<file path="src/rtl/clk_tick_gen_pkg.sv">
// Shared constants and helpers for the multi-channel tick generator.
package clk_tick_gen_pkg;

    localparam int CNT_W_DEF = 32;
    localparam int MAX_CNT_W = 64;

    // Divisors for a 100 MHz clk
    localparam logic [31:0] DIV_1HZ  = 32'd100_000_000;
    localparam logic [31:0] DIV_1KHZ = 32'd100_000;

    function automatic logic [MAX_CNT_W-1:0] half_period(input logic [MAX_CNT_W-1:0] div);
        return div >> 1;
    endfunction

endpackage

</file>
<file path="src/rtl/clk_tick_gen_ch.sv">
// One tick channel: counter, shadow divisor, pending flag, tick strobe and optional square wave.
// Square output is built only when CLK_TICK_GEN_SQUARE_EN is defined.
module clk_tick_gen_ch
    import clk_tick_gen_pkg::*;
#(
    parameter int               CNT_W   = CNT_W_DEF,
    parameter logic [CNT_W-1:0] DIV_RST = CNT_W'(DIV_1HZ)
) (
    input  logic             clk,
    input  logic             rst,
    input  logic             en,
    input  logic             wr,
    input  logic [CNT_W-1:0] wr_div,
    input  logic             restart,
    output logic             pending,
    output logic             tick
`ifdef CLK_TICK_GEN_SQUARE_EN
    ,
    output logic             sq
`endif
);

    logic [CNT_W-1:0] div;
    logic [CNT_W-1:0] shd;
    logic [CNT_W-1:0] cnt;
    logic             run;
    logic             wrap;

    assign run  = en && (div != '0);
    assign wrap = run && (cnt == div - CNT_W'(1));

    always_ff @(posedge clk) begin
        if (rst) begin
            div     <= DIV_RST;
            shd     <= DIV_RST;
            cnt     <= '0;
            pending <= 1'b0;
            tick    <= 1'b0;
        end else if (restart) begin
            // Realign: a write in the same cycle wins over the queued shadow
            cnt     <= '0;
            tick    <= 1'b0;
            pending <= 1'b0;
            if (wr) begin
                div <= wr_div;
                shd <= wr_div;
            end else if (pending) begin
                div <= shd;
            end
        end else if (!run) begin
            cnt  <= '0;
            tick <= 1'b0;
            if (wr) begin
                div     <= wr_div;
                shd     <= wr_div;
                pending <= 1'b0;
            end
        end else begin
            tick <= wrap;
            if (wrap) begin
                cnt <= '0;
                if (wr) begin
                    div     <= wr_div;
                    shd     <= wr_div;
                    pending <= 1'b0;
                end else if (pending) begin
                    div     <= shd;
                    pending <= 1'b0;
                end
            end else begin
                cnt <= cnt + CNT_W'(1);
                if (wr) begin
                    shd     <= wr_div;
                    pending <= 1'b1;
                end
            end
        end
    end

`ifdef CLK_TICK_GEN_SQUARE_EN
    logic [CNT_W-1:0] half;

    assign half = CNT_W'(half_period(MAX_CNT_W'(div)));

    // Registered from the pre-increment count so sq lines up with the tick strobe
    always_ff @(posedge clk) begin
        if (rst || restart || !run) begin
            sq <= 1'b0;
        end else begin
            sq <= (cnt >= half);
        end
    end
`endif

endmodule

</file>
<file path="src/rtl/clk_tick_gen.sv">
// Multi-channel programmable tick generator: decodes divisor writes and instantiates one channel each.
// Define CLK_TICK_GEN_SQUARE_EN to add the per-channel square-wave output sq.
module clk_tick_gen
    import clk_tick_gen_pkg::*;
#(
    parameter int                      NUM_CH   = 4,
    parameter int                      CNT_W    = CNT_W_DEF,
    parameter logic [NUM_CH*CNT_W-1:0] DIV_INIT = {NUM_CH{CNT_W'(DIV_1HZ)}}
) (
    input  logic                                          clk,
    input  logic                                          rst,
    input  logic                                          cfg_we,
    input  logic [((NUM_CH > 1) ? $clog2(NUM_CH) : 1)-1:0] cfg_ch,
    input  logic [CNT_W-1:0]                              cfg_div,
    input  logic [NUM_CH-1:0]                             ch_en,
    input  logic                                          sync_restart,
    output logic [NUM_CH-1:0]                             cfg_pending,
    output logic [NUM_CH-1:0]                             tick
`ifdef CLK_TICK_GEN_SQUARE_EN
    ,
    output logic [NUM_CH-1:0]                             sq
`endif
);

    localparam int CH_W = (NUM_CH > 1) ? $clog2(NUM_CH) : 1;

    // Out-of-range cfg_ch values match no channel and are dropped
    for (genvar i = 0; i < NUM_CH; i++) begin : g_ch
        logic wr_sel;

        assign wr_sel = cfg_we && (cfg_ch == CH_W'(i));

        clk_tick_gen_ch #(
            .CNT_W   (CNT_W),
            .DIV_RST (DIV_INIT[i*CNT_W +: CNT_W])
        ) u_ch (
            .clk     (clk),
            .rst     (rst),
            .en      (ch_en[i]),
            .wr      (wr_sel),
            .wr_div  (cfg_div),
            .restart (sync_restart),
            .pending (cfg_pending[i]),
            .tick    (tick[i])
`ifdef CLK_TICK_GEN_SQUARE_EN
            ,
            .sq      (sq[i])
`endif
        );
    end

endmodule

</file>
<file path="config.mk">
export PLATFORM = ihp-sg13g2
export DESIGN_NAME = clk_tick_gen
export DESIGN_NICKNAME = d
export VERILOG_FILES = /design/src/rtl/clk_tick_gen_pkg.sv /design/src/rtl/clk_tick_gen_ch.sv /design/src/rtl/clk_tick_gen.sv
export SDC_FILE = /design/constraint.sdc
export NUM_CORES = 1
export LEC_CHECK = 0
export BUFFER_PORTS_ARGS = -buffer_cell sg13g2_buf_4
export CORE_ASPECT_RATIO = 1.2
export CORE_MARGIN = 18
export CORE_UTILIZATION = 46
export CTS_CLUSTER_SIZE = 7
export DETAILED_ROUTE_END_ITERATION = 16
export SETUP_SLACK_MARGIN = 0.02
export SYNTH_ARGS = -nofsm -noshare
export SYNTH_HDL_FRONTEND = slang
export SYNTH_SLANG_ARGS = --single-unit
</file>
<file path="constraint.sdc">
create_clock -name clk -period 2.8 [get_ports clk]
set_input_delay 0.56 -clock clk [delete_from_list [all_inputs] [get_ports clk]]
set_output_delay 0.56 -clock clk [all_outputs]
set_load 0.01 [all_outputs]
</file>
==> metrics.md, run 1 <==
| Metric | Value |
|---|---|
| CTS clk-pin slew, worst paths | `0.02 ns` |
| # DRC | `0` |
| Synth top cells by count | `nand2_1, dfrbpq_1, nor2_1` |
| Gr ovfl total | `0` |
| TritonCTS buffer count | `65` |
| Flop-to-flop setup slack | `0.25 ns` |
| Share of the synthesized area in the top cell type | `42.2%` |
| RSZ-0062 raised after global routing | `no` |
| Ys flop type | `dfrbpq_1` |
| DRT Pass-1 Iters | `5` |
| Worst Setup Path Type | `flop to flop` |
| Via count | `20.8k` |
| Combinational Power Share | `5.7%` |
| GR Metal2 Demand/Resource | `24.3%` |
| Layer with the highest usage | `Metal2` |
| Post-synth top area cell | `dfrbpq_1` |
| Worst-Margin Slew | `0.503 ns` |
| Hold_buf cts | `0` |
| Yosys Warn Count | `1` |
| Clk buf depth | `3` |
| Status | `completed` |
| Metal4 Wirelength | `3900 um` |
| WL Metal2 | `48,400 um` |
| CTS sink cnt | `392` |
| CP required | `2.97 ns` |
| Core Region | `97,500 um^2` |
| CP Launch Type | `flop` |
| Most frequent cell after synthesis | `nand2_1` |
| Crit-path max cell delay | `0.35 ns` |
| Largest net degree at the start of global routing | `9` |
| Reg-to-Reg Start | `g_ch[1].u_ch.div[9]$_SDFFE_PP0P_` |
| Crit path capture | `g_ch[1].u_ch.div[13]$_SDFFE_PP1P_` |
| Slew HR | `79.9%` |
| Share of cells above drive strength 1 | `4.45%` |
| Metal3 WL | `38,000 um` |
| Max-cap violations | `0` |
| Initial core utilization | `46.7%` |
| Critical Path Source | `g_ch[1].u_ch.div[9]$_SDFFE_PP0P_` |
| # diodes | `0` |
| Max stage delay cell, worst path | `and4_1` |
| Routability cong. | `0.505` |
| Total Die Area | `123,000 um^2` |
| Clk pwr share | `37.7%` |
| Hold Fails Final Rpt | `0` |
| TritonCTS clock tree | `done` |
| Post-synthesis cell type count | `35` |
| Number of global-route vias before repair | `20.3k` |
| Syn Area/Cell | `14.7 um^2` |
| Cells after synthesis | `3,087` |
| Rows | `90` |
| Reg2Reg Capture Point | `g_ch[1].u_ch.div[13]$_SDFFE_PP1P_` |
| Initial antenna violation count | `0` |
| Max Clk Rate | `392 MHz` |
| # fillers | `5,657` |
| Die Ht | `380 um` |
| Final HPWL DP | `69,800 um` |
| R2R cell count | `12` |
| Ratio of final minimum period to clock period | `91.0%` |
| Antenna viol nets, final | `0` |
| Global routing usage on Metal4 | `0.441%` |
| Avg Vias per Cell | `6.16` |
| Number of port buffers | `49` |
| Die Span X | `323 um` |
| Fin nets | `3,413` |
| H-tree levels | `3` |
| Crit-path cells | `nor4_2, and4_1, buf_1, a21oi_1, or4_1, a221oi_1, nand4_1, buf_1, buf_1, buf_1, a221oi_1, o21ai_1` |
| Final WL | `90,400 um` |
| WHS | `0.297 ns` |
| Post-CTS setup buffers | `0` |
| Int Pwr | `0.0112 W` |
| Final setup skew | `0.00723 ns` |
| Syn Std Cell Area | `45,500 um^2` |
| Max-fanout violation count | `0` |
| Sequential share of power | `56.7%` |
| CTS resizes | `0` |
| Count of state elements after synthesis | `392` |
| N_taps | `0` |
| Switching power | `0.00234 W` |
| Register area share after synthesis | `42.2%` |
| Final Setup Violations | `0` |
| Clk Latency, worst-skew pair | `0.29 ns` |
| Top area cells in the synthesized netlist | `dfrbpq_1, nand2_1, nor2_1, buf_1, xnor2_1` |
| Wire length per cell | `26.8 um` |
| CP Capture Type | `flop` |
| P_leak | `3210 nW` |
| I/O Pins | `50` |
| Gr usage total | `9.55%` |
| Worst hold path type | `flop to flop` |
| Pins Over Slew Limit | `0` |
| GRT Metal3 Usage | `14.4%` |
| Tmin final | `2.55 ns` |
| Power density over cell area | `275 nW/um^2` |
| Peak VDD IR | `0.00841 V` |
| Sw Share | `17.3%` |
| Initial DRC Count | `1,524` |
| Root Driver | `buf_16` |
| Arrival time of the worst setup path | `2.72 ns` |
| First-pass GRT wire length | `140,000 um` |
| Dpl ws | `0.305 ns` |
| Final WS setup | `0.251 ns` |
| Setup TNS | `0 ns` |
| Area Overhead vs Synth | `8.55%` |
| Crit-path max FO | `8` |
| Most frequent cell on the critical path | `buf_1` |
| Overall power | `0.0136 W` |
## area by class of cell
| type | instances | area (um^2) | area share, % |
|---|---|---|---|
| Multi-Input combinational cell | 2190 | 21700 | 44.0 |
| Timing Repair Buffer | 271 | 2330 | 4.72 |
| Clock buffer | 65 | 2950 | 5.97 |
| Tie cell | 392 | 2840 | 5.76 |
| Sequential cell | 392 | 19200 | 38.9 |
| Inverter | 59 | 321 | 0.650 |
## layout by cell type, fill, tap and decap left out, types with 42 or more instances in the layout
cell type | Yosys | routed
nand4_1 | 62 | 62
o21ai_1 | 115 | 115
tiehi | 1 | 392
nor4_1 | 42 | 42
nand2_1 | 397 | 397
buf_1 | 283 | 217
a21oi_1 | 182 | 182
buf_4 | 52 | 49
nor2_1 | 344 | 344
dfrbpq_1 | 392 | 392
nor2b_1 | 51 | 51
buf_16 | 0 | 65
nand3_1 | 166 | 166
inv_1 | 59 | 59
nand2b_1 | 77 | 77
and3_1 | 79 | 79
nor3_1 | 104 | 104
xor2_1 | 111 | 111
and2_1 | 52 | 52
xnor2_1 | 123 | 123
a221oi_1 | 51 | 51
## sequential cells by signal (all words and copies together), names as in the netlist
| signal | count |
|---|---|
| g_ch.u_ch.cnt | 128 |
| g_ch.u_ch.pending | 4 |
| g_ch.u_ch.tick | 4 |
| g_ch.u_ch.div | 128 |
| g_ch.u_ch.shd | 128 |
## kinds of logic after synthesis
| logic type | share of synthesized area (%) |
|---|---|
| AND/OR/NAND/NOR | 30.1 |
| other | 0.0160 |
| multiplexers | 1.60 |
| AO/OA/AOI/OAI | 8.60 |
| XOR/XNOR | 7.47 |
| buffers and inverters | 10.0 |
| flip-flops | 42.2 |
## metal layers
layer / part of all wire, % / vias up
Metal1: - / 10700
Metal2: 54 / 9397
Metal3: 42 / 620
Metal4: 4.3 / 10
Metal5: 0.063 / -
## power groups by stage
stage | logic, W | registers [W] | clock network [W]
final | 0.000770 | 0.00770 | 0.00512
after CTS | 0.000757 | 0.00770 | 0.00517
after global routing | 0.000857 | 0.00771 | 0.00538
after floorplan | 0.000633 | 0.00768 | 0
after global placement | 0.000735 | 0.00775 | 0
after detailed placement | 0.000752 | 0.00775 | 0
## stage by stage
stage	util, %	cells	cell area, um^2
final	50.6	3369	49400
after detailed placement	47.6	3304	46400
after global routing	50.6	3369	49400
after CTS	50.6	3369	49400
after floorplan	-	3478	48300
after global placement	47.6	3304	46400
## worst min-delay path by stage
stage | startpoint | endpoint | slack, ns | cells after the start
2_1_floorplan | g_ch[0].u_ch.shd[0]$_SDFFE_PP0P_ | g_ch[0].u_ch.shd[0]$_SDFFE_PP0P_ | 0.28 | 2
3_3_place_gp | g_ch[0].u_ch.cnt[0]$_SDFF_PP0_ | g_ch[0].u_ch.cnt[0]$_SDFF_PP0_ | 0.29 | 1
3_5_place_dp | g_ch[3].u_ch.shd[25]$_SDFFE_PP0P_ | g_ch[3].u_ch.shd[25]$_SDFFE_PP0P_ | 0.29 | 2
4_1_cts | g_ch[3].u_ch.shd[25]$_SDFFE_PP0P_ | g_ch[3].u_ch.shd[25]$_SDFFE_PP0P_ | 0.30 | 2
5_1_grt | g_ch[3].u_ch.shd[10]$_SDFFE_PP0P_ | g_ch[3].u_ch.shd[10]$_SDFFE_PP0P_ | 0.31 | 2
6_report | g_ch[2].u_ch.shd[12]$_SDFFE_PP0P_ | g_ch[2].u_ch.shd[12]$_SDFFE_PP0P_ | 0.30 | 2
## worst max-delay path, delay by kind of cell (launching register included)
kind                   cells  cell delay [ns]
AO/OA/AOI/OAI              4             0.46
buffers and inverters      4             0.68
AND/OR/NAND/NOR            4             1.06
flip-flops                 1             0.23
(Power assumes the default switching activity.)
==> inputs of run 2 (changes only) <==
--- a/config.mk
+++ b/config.mk
@@ -8,9 +8,10 @@
 export BUFFER_PORTS_ARGS = -buffer_cell sg13g2_buf_4
 export CORE_ASPECT_RATIO = 1.2
 export CORE_MARGIN = 18
-export CORE_UTILIZATION = 46
+export CORE_UTILIZATION = 63
 export CTS_CLUSTER_SIZE = 7
 export DETAILED_ROUTE_END_ITERATION = 16
+export PLACE_DENSITY = 0.82
 export SETUP_SLACK_MARGIN = 0.02
 export SYNTH_ARGS = -nofsm -noshare
 export SYNTH_HDL_FRONTEND = slang
==> run 2 against run 1 <==
Against the previous run:
- power fell by 0.34%
- global-route usage up 2.5 points
- cell count unchanged
- clock skew increased by 0.0014 ns
- register-to-register slack got worse by 0.03 ns
- first-iteration DRC count up 6.9%
- routed wire length shrank 3.9%
- critical path depth down 1
- core utilization rose by 19 points
- hold slack worse by 0.029 ns
- critical endpoint is now g_ch[1].u_ch.div[6]$_SDFFE_PP0P_
==> metrics.md, run 2 (synthesis gave the netlist of run 1 again) <==
| Metric | Value |
|---|---|
| Crit-path cells | `nor3_1, nand4_1, nor4_1, nor3_1, nor4_1, nand4_1, nand2_1, buf_1, buf_1, nor2_1, nor3_1` |
| Inst Count DP | `3,304` |
| Initial core utilization | `63.8%` |
| Via count | `21.3k` |
| Final WL | `86,900 um` |
| RSZ-0062 raised after global routing | `no` |
| Routability cong. | `0.589` |
| Gr usage total | `12.1%` |
| Crit-path max FO | `8` |
| Ratio of final minimum period to clock period | `92.1%` |
| Hold Fails Final Rpt | `0` |
| Hold_buf cts | `0` |
| Max-fanout violation count | `0` |
| CP Launch Type | `flop` |
| P_leak | `1630 nW` |
| Rows | `77` |
| CTS clk-pin slew, worst paths | `0.02 ns` |
| Tmin final | `2.58 ns` |
| Slew HR | `77.5%` |
| WHS | `0.268 ns` |
| Initial antenna violation count | `0` |
| Worst-Margin Slew | `0.564 ns` |
| CP required | `2.94 ns` |
| Final non-filler cell total | `3,369` |
| Status | `completed` |
| Die Span X | `281 um` |
| Avg Vias per Cell | `6.32` |
| Largest net degree at the start of global routing | `9` |
| CP Capture Type | `flop` |
| Max stage delay cell, worst path | `nand4_1` |
| Peak VDD IR | `0.00713 V` |
| Worst hold path type | `flop to flop` |
| Number of port buffers | `49` |
| Power density over cell area | `274 nW/um^2` |
| # DRC | `0` |
| I/O Pins | `50` |
| Die Ht | `330 um` |
| First-pass GRT wire length | `136,000 um` |
| Area Overhead vs Synth | `8.61%` |
| Total Die Area | `92,900 um^2` |
| Root Driver | `buf_16` |
| Crit path buffers/inverters | `2` |
| Max-cap violations | `0` |
| N_taps | `0` |
| Fin nets | `3,413` |
| CTS sink cnt | `392` |
| Worst Setup Path Type | `flop to flop` |
| Most frequent cells in the layout | `nand2_1, dfrbpq_1, tiehi` |
| # diodes | `0` |
| Post-CTS setup buffers | `0` |
| Setup TNS | `0 ns` |
| Most frequent cell on the critical path | `nor3_1` |
| Arrival time of the worst setup path | `2.72 ns` |
| Final HPWL DP | `66,700 um` |
| Clk buf depth | `3` |
| Clk Latency, worst-skew pair | `0.29 ns` |
| Antenna viol nets, final | `0` |
| Biggest regs | `g_ch.u_ch.cnt: 128 flops, g_ch.u_ch.div: 128 flops, g_ch.u_ch.shd: 128 flops` |
| Final setup skew | `0.00866 ns` |
| Crit-path max cell delay | `0.44 ns` |
| TritonCTS clock tree | `done` |
| Number of global-route vias before repair | `20.5k` |
| TritonCTS buffer count | `65` |
| # fillers | `3,332` |
| CTS resizes | `0` |
| Gr ovfl total | `0` |
| Pins Over Slew Limit | `0` |
| Post-layout util | `69.3%` |
| Share of cells above drive strength 1 | `4.48%` |
| Max Clk Rate | `388 MHz` |
| Initial DRC Count | `1,629` |
| H-tree levels | `3` |
| CP top delay family | `simple AND/OR/NAND/NOR gates` |
| Most common cell after layout, fill and taps aside | `nand2_1` |
| DRT Pass-1 Iters | `5` |
| Final Setup Violations | `0` |
| Core Region | `71,300 um^2` |
| Wire length per cell | `25.8 um` |
[run 2: cell count changes in the layout (fill, tap and decap cells not counted)]
cell / before / now
buf_1: 217 / 216
buf_2: 5 / 3
buf_4: 49 / 51
buf_8: 0 / 1
[run 2: metrics by stage]
stage          setup WS [ns]  cell area [um^2]  power (W)
5_1_grt               0.0362             49400     0.0138
3_3_place_gp           0.430             46500    0.00846
4_1_cts                0.288             49400     0.0135
2_1_floorplan          0.782             48300    0.00832
6_report               0.220             49400     0.0135
3_5_place_dp           0.333             46500    0.00849
[run 2: final cells by class]
| cell class | count | area, um^2 | share of cell area [%] |
|---|---|---|---|
| clock buffer | 65 | 2950 | 5.97 |
| inverter | 59 | 321 | 0.650 |
| multi-input combinational | 2190 | 21700 | 44.0 |
| sequential | 392 | 19200 | 38.9 |
| tie | 392 | 2840 | 5.76 |
| timing repair buffer | 271 | 2360 | 4.77 |
[run 2: per-layer routing]
layer | GRT usage [%] | wire (um) | share of wire, % | vias up
Metal1 | - | - | - | 10700
Metal5 | 0 | 120 | 0.14 | -
Metal2 | 32.5 | 45300 | 52 | 9537
Metal4 | 1.51 | 7930 | 9.1 | 19
Metal3 | 16.3 | 33500 | 39 | 1003
[run 2: path summary, 6_finish.rpt]
check / slack (ns) / cells past startpoint / endpoint / start
min: 0.27 / 1 / g_ch[0].u_ch.cnt[0]$_SDFF_PP0_ / g_ch[0].u_ch.cnt[0]$_SDFF_PP0_
max: 0.22 / 11 / g_ch[1].u_ch.div[6]$_SDFFE_PP0P_ / g_ch[1].u_ch.div[15]$_SDFFE_PP1P_
min reg2reg: 0.27 / 1 / g_ch[0].u_ch.cnt[0]$_SDFF_PP0_ / g_ch[0].u_ch.cnt[0]$_SDFF_PP0_
max reg2reg: 0.22 / 11 / g_ch[1].u_ch.div[6]$_SDFFE_PP0P_ / g_ch[1].u_ch.div[15]$_SDFFE_PP1P_
[run 2: where the power goes]
part,switching (W),internal (W)
Combinational,0.000503,0.000267
Clock,0.00170,0.00337
Sequential,0.0000963,0.00760
Total,0.00230,0.0112
==> inputs of run 3 (changes only) <==
--- a/config.mk
+++ b/config.mk
@@ -7,11 +7,11 @@
 export LEC_CHECK = 0
 export BUFFER_PORTS_ARGS = -buffer_cell sg13g2_buf_4
 export CORE_ASPECT_RATIO = 1.2
-export CORE_MARGIN = 18
+export CORE_MARGIN = 22
 export CORE_UTILIZATION = 63
 export CTS_CLUSTER_SIZE = 7
 export DETAILED_ROUTE_END_ITERATION = 16
-export PLACE_DENSITY = 0.82
+export PLACE_DENSITY = 0.91
 export SETUP_SLACK_MARGIN = 0.02
 export SYNTH_ARGS = -nofsm -noshare
 export SYNTH_HDL_FRONTEND = slang
==> run 3 against run 2 <==
Against the previous run:
- non-clock buffer count rose by 7
- via count is 4.6% higher
- critical path depth increased by 1
- clock-buffer cell count unchanged
- sequential cell count unchanged
- hold slack gained 0.031 ns
- register-to-register slack got worse by 0.02 ns
- global-route usage barely moved
- clock power about the same
- combinational power is 2% higher
- fmax down 0.60%
- sequential share of layout area decreased by 0.078 points
- critical path type unchanged
- critical endpoint is now g_ch[1].u_ch.div[1]$_SDFFE_PP0P_
- largest cell class unchanged
==> metrics.md, run 3 (synthesis gave the netlist of run 1 again) <==
| Metric | Value |
|---|---|
| CTS clk-pin slew, worst paths | `0.02 ns` |
| Hold Fails Final Rpt | `0` |
| Peak VDD IR | `0.00670 V` |
| Root Driver | `buf_16` |
| Number of global-route vias before repair | `20.7k` |
| WL Metal2 | `47,100 um` |
| Gr usage total | `12.1%` |
| Max-fanout violation count | `0` |
| # DRC | `0` |
| Combinational Power Share | `5.8%` |
| I/O Pins | `50` |
| Routability cong. | `0.515` |
| Antenna viol nets, final | `0` |
| Sw Share | `17.2%` |
| H-tree levels | `3` |
| Initial antenna violation count | `0` |
| GR Metal2 Demand/Resource | `33.2%` |
| Inst Count DP | `3,308` |
| N_taps | `0` |
| Total Die Area | `97,900 um^2` |
| Gr ovfl total | `0` |
| Global routing usage on Metal4 | `2.07%` |
| Final WL | `91,200 um` |
| Crit-path max FO | `8` |
| Flop-to-flop setup slack | `0.20 ns` |
| Setup TNS | `0 ns` |
| GRT Metal3 Usage | `15.4%` |
| Avg Vias per Cell | `6.59` |
| Metal3 WL | `33,300 um` |
| P_leak | `1660 nW` |
| Crit-path max cell delay | `0.36 ns` |
| Die Span X | `289 um` |
| Number of port buffers | `49` |
| Max stage delay cell, worst path | `or4_1` |
| Most frequent cells in the layout | `nand2_1, dfrbpq_1, tiehi` |
| Crit path buffers/inverters | `4` |
| Via count | `22.3k` |
| CP required | `2.95 ns` |
| Rows | `77` |
| Fin nets | `3,420` |
| Largest net degree at the start of global routing | `9` |
| Clk pwr share | `37.5%` |
| # fillers | `3,131` |
| CTS sink cnt | `392` |
| Final Setup Violations | `0` |
| CP top delay family | `simple AND/OR/NAND/NOR gates` |
| Share of cells above drive strength 1 | `4.74%` |
| Worst hold path type | `flop to flop` |
| Core Region | `71,300 um^2` |
| Area Overhead vs Synth | `8.83%` |
| Clk Latency, worst-skew pair | `0.28 ns` |
| TritonCTS clock tree | `done` |
| Biggest regs | `g_ch.u_ch.cnt: 128 flops, g_ch.u_ch.div: 128 flops, g_ch.u_ch.shd: 128 flops` |
| Final HPWL DP | `67,900 um` |
| Int Pwr | `0.0112 W` |
| Crit-path cells | `or4_1, nor4_2, nand4_1, a21o_1, a221oi_1, nand4_1, buf_2, buf_1, buf_4, buf_1, a221oi_1, nor3_1` |
| Max Clk Rate | `385 MHz` |
| Slew HR | `80.9%` |
| Tmin final | `2.60 ns` |
| # diodes | `0` |
| Pins Over Slew Limit | `0` |
| First-pass GRT wire length | `143,000 um` |
| CP Capture Type | `flop` |
| Status | `completed` |
| Layer with the highest usage | `Metal2` |
| Most common cell after layout, fill and taps aside | `nand2_1` |
| Worst-Margin Slew | `0.480 ns` |
| Die Ht | `338 um` |
| Initial DRC Count | `1,974` |
| Metal4 Wirelength | `10,700 um` |
| Switching power | `0.00233 W` |
| TritonCTS buffer count | `65` |
| Sequential share of power | `56.7%` |
| DRT Pass-1 Iters | `5` |
| Arrival time of the worst setup path | `2.75 ns` |
| Final setup skew | `0.00720 ns` |
| Wire length per cell | `27.0 um` |
| Power density over cell area | `274 nW/um^2` |
| CP Launch Type | `flop` |
| Final non-filler cell total | `3,376` |
| Worst Setup Path Type | `flop to flop` |
| Hold_buf cts | `0` |
| Max-cap violations | `0` |
| Clk buf depth | `3` |
| RSZ-0062 raised after global routing | `no` |
| Ratio of final minimum period to clock period | `92.7%` |
| Initial core utilization | `63.8%` |
==> run 3: changes by cell type in the layout (fill, tap and decap cells not counted), sizes merged <==
cell  delta
buf      +7
==> run 3: power groups by stage <==
stage | Sequential [W] | Combinational, W | Clock [W]
after floorplan | 0.00768 | 0.000633 | 0
after global placement | 0.00774 | 0.000704 | 0
after detailed placement | 0.00775 | 0.000738 | 0
after CTS | 0.00770 | 0.000754 | 0.00510
after global routing | 0.00771 | 0.000860 | 0.00530
final | 0.00770 | 0.000784 | 0.00509
==> run 3: final cells by class <==
| class | instances | area (um^2) | share of cell area, % |
|---|---|---|---|
| flip-flops and latches | 392 | 19200 | 38.8 |
| repair buffers | 278 | 2450 | 4.94 |
| clock buffers | 65 | 2950 | 5.96 |
| inverters | 59 | 321 | 0.649 |
| multi-input cells | 2190 | 21700 | 43.9 |
| tie cells | 392 | 2840 | 5.75 |
==> run 3: worst reg2reg max path: cells and delay by family, from the launching register on <==
kind | cells | stage delay [ns]
AO/OA/AOI/OAI | 3 | 0.60
flip-flops | 1 | 0.25
buffers and inverters | 4 | 0.51
AND/OR/NAND/NOR | 5 | 1.10
==> run 3: timing repair <==
item / in CTS / in global routing
gates resized for setup: 0 / 1
setup buffers: 0 / 3
endpoints found under the setup margin: 0 / 19
==> run 3: worst paths after layout <==
kind	start	end	cells past startpoint
setup / recovery	g_ch[1].u_ch.div[0]$_SDFFE_PP0P_	g_ch[1].u_ch.div[1]$_SDFFE_PP0P_	12
hold / removal	g_ch[1].u_ch.shd[4]$_SDFFE_PP0P_	g_ch[1].u_ch.shd[4]$_SDFFE_PP0P_	2
setup reg to reg	g_ch[1].u_ch.div[0]$_SDFFE_PP0P_	g_ch[1].u_ch.div[1]$_SDFFE_PP0P_	12
hold reg to reg	g_ch[1].u_ch.shd[4]$_SDFFE_PP0P_	g_ch[1].u_ch.shd[4]$_SDFFE_PP0P_	2
==> run 3: per-layer routing <==
layer	vias up	part of all wire [%]
Metal1	10700	-
Metal2	10000	52
Metal3	1474	37
Metal4	25	12
Metal5	-	0.12
==> run 3: through the flow <==
step / hold slack (ns) / instance area, um^2 / power [W] / utilization, % / worst slack (ns)
3_3_place_gp: 0.285 / 46500 / 0.00845 / 65.3 / 0.329
2_1_floorplan: 0.277 / 48300 / 0.00832 / - / 0.782
4_1_cts: 0.297 / 49500 / 0.0135 / 69.4 / 0.219
5_1_grt: 0.310 / 49500 / 0.0139 / 69.5 / 0.0245
3_5_place_dp: 0.291 / 46500 / 0.00849 / 65.3 / 0.265
6_report: 0.299 / 49500 / 0.0136 / 69.5 / 0.204
